`config.mk`:
```
export PLATFORM = ihp-sg13g2
export DESIGN_NAME = adder_seq_ctrl_flat
export DESIGN_NICKNAME = d
export VERILOG_FILES = /design/src/rtl/adder_seq_ctrl_pkg.sv /design/src/rtl/adder_seq_ctrl_if.sv /design/src/rtl/adder_seq_ctrl_adder.sv /design/src/rtl/adder_seq_ctrl.sv /design/src/flat_wrapper.sv
export SDC_FILE = /design/constraint.sdc
export NUM_CORES = 1
export LEC_CHECK = 0
export ABC_AREA = 1
export BUFFER_PORTS_ARGS = -buffer_cell sg13g2_buf_4
export CORE_MARGIN = 25
export CORE_UTILIZATION = 45
export DETAILED_ROUTE_END_ITERATION = 12
export MAX_ROUTING_LAYER = Metal4
export PLACE_DENSITY = 0.74
export SETUP_SLACK_MARGIN = 0.15
export SLEW_MARGIN = 20
export SYNTH_ARGS = -nofsm -noshare
export SYNTH_HDL_FRONTEND = slang
export SYNTH_SLANG_ARGS = --single-unit
```
`constraint.sdc`:
```
create_clock -name clock -period 3.9 [get_ports clock]
set_input_delay 0.78 -clock clock [delete_from_list [all_inputs] [get_ports clock]]
set_output_delay 0.78 -clock clock [all_outputs]
set_load 0.05 [all_outputs]
```
`src/rtl/adder_seq_ctrl_pkg.sv`:
```
// Shared definitions for the multi-precision add/subtract sequencer:
// slice width, controller states and the signed-overflow rule.
package adder_seq_ctrl_pkg;

    localparam int SLICE_W = 4;

    typedef enum logic [1:0] {
        IDLE = 2'd0,
        RUN  = 2'd1,
        DONE = 2'd2
    } state_t;

    // Operands of equal sign whose sum flips sign have overflowed.
    function automatic logic ovf_calc(input logic a_msb, input logic b_msb, input logic sum_msb);
        return (a_msb == b_msb) && (sum_msb != a_msb);
    endfunction

endpackage

```
`src/rtl/adder_seq_ctrl_if.sv`:
```
// Request/response handshake bundle for adder_seq_ctrl; master is the
// requester/consumer, slave is the sequencer.
interface adder_seq_ctrl_if
    import adder_seq_ctrl_pkg::*;
#(
    parameter int WORDS = 4
) ();

    localparam int W = SLICE_W * WORDS;

    logic         io_in_valid;
    logic         io_in_ready;
    logic [W-1:0] io_in_a;
    logic [W-1:0] io_in_b;
    logic         io_in_sub;
    logic         io_out_valid;
    logic         io_out_ready;
    logic [W-1:0] io_out_sum;
    logic         io_out_cout;
    logic         io_out_ovf;
    logic         io_busy;

    modport master (
        output io_in_valid, io_in_a, io_in_b, io_in_sub, io_out_ready,
        input  io_in_ready, io_out_valid, io_out_sum, io_out_cout, io_out_ovf, io_busy
    );

    modport slave (
        input  io_in_valid, io_in_a, io_in_b, io_in_sub, io_out_ready,
        output io_in_ready, io_out_valid, io_out_sum, io_out_cout, io_out_ovf, io_busy
    );

endinterface

```
`src/rtl/adder_seq_ctrl_adder.sv`:
```
// The existing 4-bit ripple-carry Adder core: purely combinational,
// one full adder per bit.
module adder_seq_ctrl_adder
    import adder_seq_ctrl_pkg::*;
(
    input  logic [SLICE_W-1:0] a,
    input  logic [SLICE_W-1:0] b,
    input  logic               cin,
    output logic [SLICE_W-1:0] sum,
    output logic               cout
);

    logic [SLICE_W:0] c;

    assign c[0] = cin;

    genvar gi;
    generate
        for (gi = 0; gi < SLICE_W; gi++) begin : g_fa
            assign sum[gi]  = a[gi] ^ b[gi] ^ c[gi];
            assign c[gi+1]  = (a[gi] & b[gi]) | (c[gi] & (a[gi] ^ b[gi]));
        end
    endgenerate

    assign cout = c[SLICE_W];

endmodule

```
`src/rtl/adder_seq_ctrl.sv`:
```
// Multi-precision add/subtract sequencer: streams WORDS 4-bit slices of the
// operands through one shared Adder core, LSB slice first, chaining carry.
module adder_seq_ctrl
    import adder_seq_ctrl_pkg::*;
#(
    parameter int WORDS = 4
) (
    input  logic          clock,
    input  logic          reset,
    adder_seq_ctrl_if.slave io
);

    localparam int W     = SLICE_W * WORDS;
    localparam int IDX_W = (WORDS > 1) ? $clog2(WORDS) : 1;
    localparam int NSLOT = 1 << IDX_W;
    localparam logic [IDX_W-1:0] LAST_IDX = IDX_W'(WORDS - 1);

    state_t             state_reg, state_next;
    logic [W-1:0]       a_reg;
    logic [W-1:0]       b_reg;
    logic [W-1:0]       result_reg;
    logic               carry_reg;
    logic [IDX_W-1:0]   idx_reg;
    logic               cout_reg;
    logic               ovf_reg;

    logic [SLICE_W-1:0] a_slice [NSLOT];
    logic [SLICE_W-1:0] b_slice [NSLOT];
    logic [SLICE_W-1:0] core_sum;
    logic               core_cout;
    logic               accept;
    logic               last_slice;

    // Slot table padded to a power of two so idx_reg indexes it without width games.
    genvar gi;
    generate
        for (gi = 0; gi < NSLOT; gi++) begin : g_slice
            if (gi < WORDS) begin : g_used
                assign a_slice[gi] = a_reg[gi*SLICE_W +: SLICE_W];
                assign b_slice[gi] = b_reg[gi*SLICE_W +: SLICE_W];
            end else begin : g_pad
                assign a_slice[gi] = '0;
                assign b_slice[gi] = '0;
            end
        end
    endgenerate

    adder_seq_ctrl_adder u_adder (
        .a    (a_slice[idx_reg]),
        .b    (b_slice[idx_reg]),
        .cin  (carry_reg),
        .sum  (core_sum),
        .cout (core_cout)
    );

    assign last_slice = (idx_reg == LAST_IDX);

    always_comb begin
        state_next      = state_reg;
        io.io_in_ready  = 1'b0;
        io.io_out_valid = 1'b0;
        io.io_busy      = 1'b0;
        accept          = 1'b0;
        case (state_reg)
            IDLE: begin
                io.io_in_ready = ~reset;
                accept         = io.io_in_valid & ~reset;
                if (accept) begin
                    state_next = RUN;
                end
            end
            RUN: begin
                io.io_busy = 1'b1;
                if (last_slice) begin
                    state_next = DONE;
                end
            end
            DONE: begin
                io.io_busy      = 1'b1;
                io.io_out_valid = 1'b1;
                if (io.io_out_ready) begin
                    state_next = IDLE;
                end
            end
            default: begin
                state_next = IDLE;
            end
        endcase
    end

    always_ff @(posedge clock) begin
        if (reset) begin
            state_reg <= IDLE;
        end else begin
            state_reg <= state_next;
        end
    end

    always_ff @(posedge clock) begin
        if (reset) begin
            a_reg      <= '0;
            b_reg      <= '0;
            result_reg <= '0;
            carry_reg  <= 1'b0;
            idx_reg    <= '0;
            cout_reg   <= 1'b0;
            ovf_reg    <= 1'b0;
        end else if (accept) begin
            // Subtraction is A + ~B + 1: invert B once and seed the carry.
            a_reg      <= io.io_in_a;
            b_reg      <= io.io_in_sub ? ~io.io_in_b : io.io_in_b;
            carry_reg  <= io.io_in_sub;
            idx_reg    <= '0;
            result_reg <= '0;
        end else if (state_reg == RUN) begin
            for (int w = 0; w < WORDS; w++) begin
                if (idx_reg == IDX_W'(w)) begin
                    result_reg[w*SLICE_W +: SLICE_W] <= core_sum;
                end
            end
            carry_reg <= core_cout;
            idx_reg   <= idx_reg + 1'b1;
            if (last_slice) begin
                cout_reg <= core_cout;
                ovf_reg  <= ovf_calc(a_reg[W-1], b_reg[W-1], core_sum[SLICE_W-1]);
            end
        end
    end

    assign io.io_out_sum  = result_reg;
    assign io.io_out_cout = cout_reg;
    assign io.io_out_ovf  = ovf_reg;

endmodule

```
`src/flat_wrapper.sv`:
```
// flat-port wrapper written by rule: the top's interface ports become plain ports
module adder_seq_ctrl_flat import adder_seq_ctrl_pkg::*;
#(
    parameter int WORDS = 4
)
  (clock, reset, io_io_in_valid, io_io_in_a, io_io_in_b, io_io_in_sub, io_io_out_ready, io_io_in_ready, io_io_out_valid, io_io_out_sum, io_io_out_cout, io_io_out_ovf, io_io_busy);
  adder_seq_ctrl_if #(.WORDS(WORDS)) io_i ();
  input  logic clock;
  input  logic reset;
  input wire logic [$bits(io_i.io_in_valid)-1:0] io_io_in_valid;
  input wire logic [$bits(io_i.io_in_a)-1:0] io_io_in_a;
  input wire logic [$bits(io_i.io_in_b)-1:0] io_io_in_b;
  input wire logic [$bits(io_i.io_in_sub)-1:0] io_io_in_sub;
  input wire logic [$bits(io_i.io_out_ready)-1:0] io_io_out_ready;
  output wire logic [$bits(io_i.io_in_ready)-1:0] io_io_in_ready;
  output wire logic [$bits(io_i.io_out_valid)-1:0] io_io_out_valid;
  output wire logic [$bits(io_i.io_out_sum)-1:0] io_io_out_sum;
  output wire logic [$bits(io_i.io_out_cout)-1:0] io_io_out_cout;
  output wire logic [$bits(io_i.io_out_ovf)-1:0] io_io_out_ovf;
  output wire logic [$bits(io_i.io_busy)-1:0] io_io_busy;
  assign io_i.io_in_valid = io_io_in_valid;
  assign io_i.io_in_a = io_io_in_a;
  assign io_i.io_in_b = io_io_in_b;
  assign io_i.io_in_sub = io_io_in_sub;
  assign io_i.io_out_ready = io_io_out_ready;
  assign io_io_in_ready = io_i.io_in_ready;
  assign io_io_out_valid = io_i.io_out_valid;
  assign io_io_out_sum = io_i.io_out_sum;
  assign io_io_out_cout = io_i.io_out_cout;
  assign io_io_out_ovf = io_i.io_out_ovf;
  assign io_io_busy = io_i.io_busy;
  adder_seq_ctrl #(.WORDS(WORDS)) u_core (.clock(clock), .reset(reset), .io(io_i));
endmodule
```
After elaboration in Yosys (flattened, before gate mapping)
Index checks and enable logic that the tools add are counted.

Logic and storage cells: 77. Memories: 0. Flip-flop bits (word level): 55. Bits in read-only memories: 0. Input bits: 37. RAM bits: 0. Output and inout bits: 21. Bits in latches: 0.

Magnitude comparators: 1. Div/mod/pow operators: 0. Multipliers: 0. Reductions and logical operators: 12. Add/sub/neg operators: 1. Bitwise gates (word level): 25. Equal/unequal tests: 10. Shift-type cells: 0. Mux-type cells: 17.

Operators with widths (count): binary-select mux 4 bit (select 2 bit) (2); 2-to-1 mux 16 bit (1); 2-to-1 mux 4 bit (4); inverter 16 bit (1); bitwise AND 1 bit (9); AND reduction 2 bit (4); bitwise XOR 1 bit (8); == test 2 bit, second input constant (3); 2-to-1 mux 1 bit (6); 2-to-1 mux 2 bit (3); one-hot mux 2 bit (3 select lines) (1); AND reduction 3 bit (2); == test 2 x 1 -> 1 bit, second input constant (2); logical NOT 2 bit (2); != test 2 x 1 -> 1 bit, second input constant (2); bitwise OR 1 bit (4); OR reduction 2 bit (2); >= comparator 3 bit, second input constant (1); inverter 2 -> 3 bit (1); adder 2 x 1 -> 2 bit, second input constant (1); != test 2 bit, second input constant (1); inverter 1 bit (2); nonzero test 2 bit (1); == test 1 bit (1); other kinds (2) (2).

Logic depth before layout (Yosys ltp)
Gate-level depths: netlist of run 1.

Depth after elaboration: 15. Depth in mapped cells: 17. Depth with buffers taken out: 16.

By module
A second synthesis of run 1 with hierarchy kept.

Cells, all modules: 319. Area, all modules: 5070.7 µm².

By module, submodules not included: adder_seq_ctrl (instances 1, cells each 295, area an instance 4831.2 µm²); adder_seq_ctrl_adder (instances 1, cells each 24, area an instance 239.5 µm²).

Worst setup path before layout of run 1
No wires, ideal clock.

Path kind: input to register. Start point: in reset. End point: reg u_core.result_reg[3] (netlist: u_core.io.io_out_sum[3]). Path slack: 1.756 ns. Path buffers: 1. Stages: 5. Data arrival time: 2.013 ns. Data required time: 3.769 ns. Cell sequence: nor3_1 > a21oi_1 > buf_1 > o21ai_1 > a21oi_1.

Longest elaborated chain between the ends: 4.

RTL lines: from (decl) (RTL line flat_wrapper.sv:9) `input logic reset;`; inverter 1 bit (RTL line adder_seq_ctrl.sv:67) `accept = io.io_in_valid & ~reset;`; bitwise AND 1 bit (RTL line adder_seq_ctrl.sv:67); 2-to-1 mux 1 bit (RTL line adder_seq_ctrl.sv:64) `case (state_reg)`; OR reduction 2 bit (no line) *; to (signal, indexed assignment) (RTL line adder_seq_ctrl.sv:118) `result_reg[w*SLICE_W +: SLICE_W] <= core_sum;`; to (decl) (RTL line adder_seq_ctrl.sv:21) `logic [W-1:0] result_reg;`.

Mark *: on every way between the ends. The rest lies on a longest branch, timed or not. A chain may end at the register's enable or synchronous reset.

Worst setup path in the final report of run 1
Start point: in reset. End point: out io_io_in_ready.

Longest elaborated chain between the ends: 2.

RTL lines: inverter 1 bit (RTL line adder_seq_ctrl.sv:66) `io.io_in_ready = ~reset;`; 2-to-1 mux 1 bit (RTL line adder_seq_ctrl.sv:64); to (decl) (RTL line flat_wrapper.sv:15) `output wire logic [$bits(io_i.io_in_ready)-1:0] io_io_in_ready;`.

Every way passes these cells.

==> impl_metrics.json, run 1 <==
{
  "rsz0062_at_grt": "false",
  "ys_ff_latch": 55,
  "antenna_found_initial": 0,
  "criticalPathCategory": "input port to primary output",
  "crit_fanout": 7,
  "place_hpwl_um": 8137,
  "syn_inst": 331,
  "cp_common_cell": "buf_4",
  "initial_utilization_pct": 47.53,
  "cts_setup_buffers": 0,
  "clkSinkCount": 55,
  "wl_per_cell_um": 21.80,
  "htreeDepth": 3,
  "startpoint": "reset",
  "clk_pin_slew_ns": 0.05,
  "crit_slowest_cell": "buf_4",
  "die_w_um": 156.9,
  "path_cells": "buf_4 > nor3_1 > buf_4",
  "tns_ns": 0,
  "yosysSeqAreaShare_pct": 52.36,
  "min_period_ns": 2.005,
  "first_iter_violations": 100,
  "hold_viol": 0,
  "grtUsageTotal_pct": 7.968,
  "max_slew_margin_pct": 87.32,
  "first_pass_iters": 4,
  "reg2reg_slack_ns": 2.20,
  "num_tap_cells": 0,
  "synthesis.area_mm2": 0.005146,
  "dpl_cell_area_mm2": 0.006340,
  "clk_latency_ns": 0.24,
  "grt_overflow_total": 0,
  "cts_buffers": 9,
  "cp-start-kind": "input port",
  "drc_errors": 0,
  "status": "complete, no violations",
  "r2r-start": "u_core.idx_reg[0]",
  "vias": 2404,
  "area_growth_pct": 25.85,
  "wl_metal4_um": 187,
  "viasPerCell": 5.272,
  "drv_fanout": 0,
  "synth_warnings": 1,
  "hold_buffers": 0,
  "cts_tree": "done",
  "finClkSkew_ns": 0.004889,
  "cp.arrival_ns": 1.23,
  "reg2reg_to": "u_core.carry_reg",
  "hold_class": "flop to flop",
  "period_share_pct": 51.42,
  "routed_wl_um": 9940,
  "fin_total_pwr_mw": 1.142,
  "peakVddDrop_uv": 1549,
  "antenna_left": 0,
  "grt_pass1_vias": 2480,
  "timing.fmax_mhz": 498.7,
  "cp.required_ns": 3.12,
  "reg2regPathDepth": 16,
  "gp_congestion": 0.6586,
  "die-area_mm2": 0.02463,
  "tightest_slew_ns": 0.3179,
  "setup_violations": 0,
  "endpoint": "io_io_in_ready",
  "ys_types": 27,
  "slew_viol_final": 0,
  "ios": 58,
  "cts_resized": 0,
  "layout-drive-gt1-share_pct": 18.42,
  "drt-metal2-wl_um": 5397,
  "p_leak_nw": 303.2,
  "worst_path_largest_cell_delay_ns": 0.20,
  "grt_max_degree": 9,
  "antenna_cells": 0,
  "fillers": 606,
  "core_area_mm2": 0.01083,
  "p_per_area_mw_per_mm2": 176.3,
  "die_h_um": 156.9,
  "rows": 27,
  "endpoint_kind": "primary output",
  "nNetsFinal": 494,
  "portBuffers": 57,
  "drv_cap": 0,
  "root_buffer": "buf_4",
  "grt_first_pass_wirelength_um": 15690,
  "cts_buffer_depth": 2,
  "syn_avg_cell_area_um2": 15.55,
  "wl_metal3_um": 4355,
  "final_area_mm2": 0.006476
}
layer usage:
metal,GRT usage (%),vias to the layer above,part of all wire [%]
Metal1,-,1315,-
Metal2,14.61,1038,54
Metal3,8.986,51,44
Metal5,-,-,0
Metal4,0,0,1.9
layout by cell type (no fill, tap or decap), drive strengths merged:
cell type and count:
a221oi 1, nor2 14, xor2 11, o21ai 56
or2 1, dfrbpq 55, xnor2 10, and3 1
nor2b 4, nand2b 3, a22oi 4, a21oi 48
tiehi 55, nor3 1, inv 45, nand3 10
nand2 48, and2 3, buf 86
critical path: cells and delay by family:
family	cells	cell delay, ns
buf+inv	2	0.27
simple gates	1	0.17
cells by family (layout without fill, tap and decap cells):
group | after synthesis | after routing | synth area share (%)
XOR/XNOR | 21 | 21 | 5.924
flip-flops | 55 | 55 | 52.36
other | 1 | 55 | 0.1410
buffers and inverters | 60 | 131 | 8.146
AO/OA/AOI/OAI | 109 | 109 | 19.57
AND/OR/NAND/NOR | 85 | 85 | 13.86
stage by stage:
stage | setup slack [ns] | instances | hold slack (ns) | utilization (%)
5_1_grt | 1.878 | 456 | 0.3102 | 59.81
4_1_cts | 1.897 | 456 | 0.2943 | 59.81
6_report | 1.895 | 456 | 0.2930 | 59.81
3_5_place_dp | 1.790 | 446 | 0.2803 | 58.56
2_1_floorplan | 1.756 | 385 | 0.2654 | -
3_3_place_gp | 1.866 | 446 | 0.2752 | 58.56
cell type report:
class	count	area, µm²	share of cell area [%]
flip-flops and latches	55	2694	41.61
multi-input cells	215	2025	31.27
repair buffers	77	972.5	15.02
tie cells	55	399.2	6.164
inverters	44	248.6	3.839
clock buffers	9	130.6	2.017
clock inverters	1	5.443	0.08406
power by group:
part	internal, mW	switching, mW
Clock	0.0859	0.114
Combinational	0.0541	0.0797
Sequential	0.797	0.0107
Total	0.937	0.204
synthesized netlist by cell type:
cell type	instances	share of area [%]
and2_1	3	0.53
inv_1	41	4.3
o21ai_1	56	9.9
buf_1	14	2.0
inv_4	1	0.21
xnor2_1	10	2.8
nand2_2	9	1.9
nor2_2	3	0.63
buf_16	1	0.88
nand2b_1	3	0.53
nand3_1	10	1.8
tiehi	1	0.14
buf_8	1	0.46
nor2_1	11	1.6
inv_2	2	0.28
nor2b_1	2	0.35
a22oi_1	4	0.84
nor3_1	1	0.18
a21oi_1	47	8.3
and3_1	1	0.25
nor2b_2	2	0.49
nand2_1	39	5.5
or2_1	1	0.18
dfrbpq_1	55	52
a221oi_1	1	0.28
a21oi_2	1	0.28
xor2_1	11	3.1
how the worst min path moves through the flow:
stage	slack (ns)	end	from	cells past startpoint
6_report	0.29	u_core.a_reg[5]	u_core.a_reg[5]	2
5_1_grt	0.31	u_core.a_reg[10]	u_core.a_reg[10]	2
4_1_cts	0.29	u_core.b_reg[9]	u_core.b_reg[9]	2
3_5_place_dp	0.28	u_core.b_reg[9]	u_core.b_reg[9]	2
3_3_place_gp	0.28	u_core.b_reg[9]	u_core.b_reg[9]	2
2_1_floorplan	0.27	u_core.b_reg[9]	u_core.b_reg[9]	2
No activity file was read; power rests on OpenSTA's default activity.
==> run 2, diff against run 1 <==
==> constraint.sdc (replaced) <==
create_clock -name clock -period 2 [get_ports clock]
set_input_delay 0.4 -clock clock [delete_from_list [all_inputs] [get_ports clock]]
set_output_delay 0.4 -clock clock [all_outputs]
set_load 0.05 [all_outputs]
==> impl_metrics.json, run 2 (same netlist as run 1, synthesis figures left out) <==
{
  "htreeDepth": 3,
  "cts_tree": "done",
  "first_pass_iters": 4,
  "post-route-util_pct": 60.08,
  "grt_pass1_vias": 2520,
  "timing.fmax_mhz": 623.5,
  "vias": 2365,
  "hold_viol": 0,
  "dpl_cell_area_mm2": 0.006369,
  "p_leak_nw": 301.6,
  "tns_ns": 0,
  "criticalPathCategory": "flop to flop",
  "wl_metal4_um": 351,
  "die_w_um": 156.9,
  "tightest_slew_ns": 0.3407,
  "core_area_mm2": 0.01083,
  "die_h_um": 156.9,
  "hold_class": "flop to flop",
  "intPower_mw": 1.831,
  "place_hpwl_um": 8165,
  "min_period_ns": 1.604,
  "routed_wl_um": 9961,
  "drt-metal2-wl_um": 5128,
  "drv_cap": 0,
  "slew_viol_final": 0,
  "wl_per_cell_um": 21.84,
  "cts_buffer_depth": 2,
  "max_slew_margin_pct": 86.41,
  "first_iter_violations": 101,
  "seqCellArea_mm2": 0.002694,
  "final_cell_mix": "buf_4 (70), o21ai_1 (56), dfrbpq_1 (55), tiehi (55), a21oi_1 (47)",
  "clockPowerShare_pct": 17.6,
  "peakVddDrop_uv": 5069,
  "cts_buffers": 9,
  "finClkSkew_ns": 0.008338,
  "die-area_mm2": 0.02463,
  "fin_cells": 456,
  "pwr-share-comb_pct": 11.7,
  "cts_setup_buffers": 0,
  "grt_max_degree": 9,
  "switching_share_pct": 17.91,
  "cts_resized": 0,
  "clk_pin_slew_ns": 0.05,
  "ios": 58,
  "viasPerCell": 5.186,
  "grt_overflow_total": 0,
  "antenna_left": 0,
  "period_share_pct": 80.20,
  "portBuffers": 57,
  "multiInputGateArea_mm2": 0.002025,
  "pre_cts_ws_ns": 0.4459,
  "top_layer_used": "Metal4",
  "clk_latency_ns": 0.24,
  "setup_violations": 0,
  "gp_congestion": 0.6582,
  "fin_total_pwr_mw": 2.231,
  "hold_buffers": 0,
  "p_per_area_mw_per_mm2": 342.9,
  "crit_fanout": 8,
  "drc_errors": 0,
  "initial_utilization_pct": 47.53,
  "drv_fanout": 0,
  "endpoint_kind": "flop",
  "grtUsageTotal_pct": 7.985,
  "root_buffer": "buf_4",
  "rows": 27,
  "wl_metal3_um": 4481,
  "clkSinkCount": 55,
  "layout-drive-gt1-share_pct": 19.30,
  "area_growth_pct": 26.41,
  "grt_first_pass_wirelength_um": 15720,
  "dp_cells": 446,
  "final_area_mm2": 0.006505,
  "antenna_found_initial": 0,
  "setup_slack_ns": 0.3961,
  "fin_hold_ws_ns": 0.2929,
  "nNetsFinal": 494,
  "antenna_cells": 0,
  "num_tap_cells": 0,
  "cp.required_ns": 2.12,
  "p_switching_mw": 0.3996,
  "mostFrequentLayoutCell": "buf_4",
  "cp-start-kind": "flop",
  "status": "complete, no violations",
  "fillers": 601,
  "cp.arrival_ns": 1.73,
  "rsz0062_at_grt": "false",
  "power_frac_seq_pct": 70.8
}
## run 2: critical path, stage by stage, from the launching register on
cell      delay, ns
dfrbpq_1       0.28
nor2_2         0.15
buf_1          0.16
nand2_1        0.07
nand2_1        0.04
nor2_1         0.05
nor2_1         0.12
a21oi_2        0.06
o21ai_1        0.17
nand2_2        0.09
nand2_2        0.05
nand2_2        0.06
nand2_2        0.04
nand2_2        0.04
nor2b_2        0.08
nor2b_2        0.04
## run 2: worst paths after layout
path	to	depth (start not counted)	slack [ns]	startpoint
worst max-delay path	u_core.io.io_out_ovf	15	0.40	u_core.idx_reg[1]
worst max register to register	u_core.io.io_out_ovf	15	0.40	u_core.idx_reg[1]
worst min-delay path	u_core.a_reg[14]	2	0.29	u_core.a_reg[14]
worst min register to register	u_core.a_reg[14]	2	0.29	u_core.a_reg[14]
## run 2: cell type report
class                           count  share of cell area [%]
Timing Repair Buffer               77                   15.40
Clock inverter                      1                 0.08368
Inverter                           44                   3.821
Tie cell                           55                   6.137
Multi-Input combinational cell    215                   31.13
Sequential cell                    55                   41.42
Clock buffer                        9                   2.008
## run 2: power groups by stage
stage	sequential (mW)	clock (mW)	combinational, mW
after detailed placement	1.60	0	0.260
after global placement	1.60	0	0.256
after floorplan	1.60	0	0.157
final	1.58	0.392	0.261
after CTS	1.58	0.409	0.261
after global routing	1.58	0.445	0.292
## run 2: layer usage
layer	track usage, %	vias up
Metal2	13.86	1002
Metal4	0.4320	0
Metal1	-	1318
Metal3	9.275	45
Metal5	-	-
==> run 3, diff against run 2 <==
==> constraint.sdc (replaced) <==
create_clock -name clock -period 1.5 [get_ports clock]
set_input_delay 0.3 -clock clock [delete_from_list [all_inputs] [get_ports clock]]
set_output_delay 0.3 -clock clock [all_outputs]
set_load 0.05 [all_outputs]
==> impl_metrics.json, run 3 (same netlist as run 1, synthesis figures left out) <==
{
  "cp.required_ns": 1.62,
  "startpoint": "u_core.idx_reg[0]",
  "hold_class": "input port to flop",
  "crit_slowest_cell": "dfrbpq_2",
  "grt_first_pass_wirelength_um": 16540,
  "clk_latency_ns": 0.24,
  "crit_fanout": 6,
  "drv_fanout": 0,
  "finClkSkew_ns": 0.004022,
  "rsz0062_at_grt": "true",
  "num_tap_cells": 0,
  "hold_viol": 0,
  "die_w_um": 156.9,
  "cts_buffers": 9,
  "drv_cap": 0,
  "fin_cells": 478,
  "wl_metal4_um": 385,
  "drc_errors": 0,
  "initial_utilization_pct": 47.53,
  "criticalPathCategory": "flop to flop",
  "area_growth_pct": 30.68,
  "core_area_mm2": 0.01083,
  "die-area_mm2": 0.02463,
  "die_h_um": 156.9,
  "drt-metal2-wl_um": 5541,
  "portBuffers": 57,
  "peakVddDrop_uv": 4650,
  "rows": 27,
  "place_hpwl_um": 8511,
  "root_buffer": "buf_4",
  "ios": 58,
  "setup_violations": 0,
  "grt_pass1_vias": 2612,
  "tightest_slew_ns": 0.3114,
  "antenna_cells": 0,
  "status": "complete, no violations",
  "p_leak_nw": 293.9,
  "period_share_pct": 92.61,
  "slew_viol_final": 0,
  "first_pass_iters": 4,
  "wl_metal3_um": 4600,
  "grtUsageTotal_pct": 8.361,
  "grt_overflow_total": 0,
  "viasPerCell": 5.247,
  "clk_pin_slew_ns": 0.05,
  "hp-start": "reset",
  "final_cell_mix": "buf_4 (70), o21ai_1 (56), tiehi (55), dfrbpq_1 (53), a21oi_1 (45)",
  "fin_total_pwr_mw": 3.010,
  "path_delay_family": "simple AND/OR/NAND/NOR gates",
  "worst_path_largest_cell_delay_ns": 0.23,
  "routed_wl_um": 10530,
  "antenna_left": 0,
  "clkSinkCount": 55,
  "crit_buf_inv": 1,
  "first_iter_violations": 107,
  "max_slew_margin_pct": 87.58,
  "min_period_ns": 1.389,
  "cp-start-kind": "flop",
  "nNetsFinal": 516,
  "htreeDepth": 3,
  "cts_buffer_depth": 2,
  "gp_congestion": 0.6465,
  "r2r-start": "u_core.idx_reg[0]",
  "cp.arrival_ns": 1.51,
  "antenna_found_initial": 0,
  "mostFrequentLayoutCell": "buf_4",
  "layout-drive-gt1-share_pct": 21.34,
  "dp_cells": 450,
  "cts_tree": "done",
  "grt_max_degree": 9,
  "vias": 2508,
  "fillers": 574,
  "cp_common_cell": "nand2_2",
  "timing.fmax_mhz": 719.9,
  "wl_per_cell_um": 22.02,
  "p_per_area_mw_per_mm2": 447.7,
  "endpoint_kind": "flop",
  "path_cells": "buf_8 > nor2_2 > nand2_1 > o21ai_1 > nor2_2 > nand2_2 > nand2_2 > o21ai_1 > nand2_2 > nand2_2 > nand2_2 > nand2_2 > nand2_2 > nor2b_2 > nor2b_2"
}
==> run 3: cell count changes in the layout (fill, tap and decap cells not counted), sizes merged <==
cell	previous run	this run
buf	86	108
==> run 3: timing repair <==
action,CTS,global route
resized for setup,3,7
hold endpoints to repair,0,0
pin swaps,10,3
hold buffers,0,0
setup buffers,14,4
setup endpoints to repair,11,11
==> run 3: cell type report <==
type	count	area, µm²	share of cell area, %
clock buffer	9	130.6	1.943
clock inverter	1	5.443	0.08095
inverter	44	252.2	3.751
multi-input combinational	215	2058	30.60
sequential	55	2698	40.12
tie	55	399.2	5.936
timing repair buffer	99	1181	17.57
==> run 3: path summary, 6_finish.rpt <==
| path | slack, ns | endpoint | depth (start not counted) |
|---|---|---|---|
| setup / recovery | 0.11 | u_core.io.io_out_ovf | 15 |
| setup reg to reg | 0.11 | u_core.io.io_out_ovf | 15 |
| hold / removal | 0.22 | u_core.state_reg[1] | 2 |
| hold reg to reg | 0.29 | u_core.a_reg[10] | 2 |
==> run 3: layer usage <==
metal | vias up | share of wire [%] | track usage [%]
Metal1 | 1365 | - | -
Metal2 | 1077 | 53 | 15.31
Metal3 | 66 | 44 | 9.448
Metal4 | 0 | 3.7 | 0
Metal5 | - | 0 | -
==> run 3: metrics by stage <==
stage	util [%]	hold slack [ns]	TNS [ns]	worst slack, ns	area [µm²]
CTS	61.59	0.2132	0	0.1391	6668
detailed placement	59.33	0.2816	-0.09693	-0.02643	6423
floorplan	-	0.2654	0	0.1869	5545
global route	62.11	0.2067	-0.002710	-0.002710	6724
finish	62.11	0.2170	0	0.1109	6724
global placement	59.33	0.2787	0	0.04632	6423
==> run 3: power breakdown <==
part	internal, mW	total [mW]	switching (mW)
logic	0.156	0.365	0.209
registers	2.07	2.11	0.0349
clock network	0.224	0.537	0.314
total	2.45	3.01	0.558
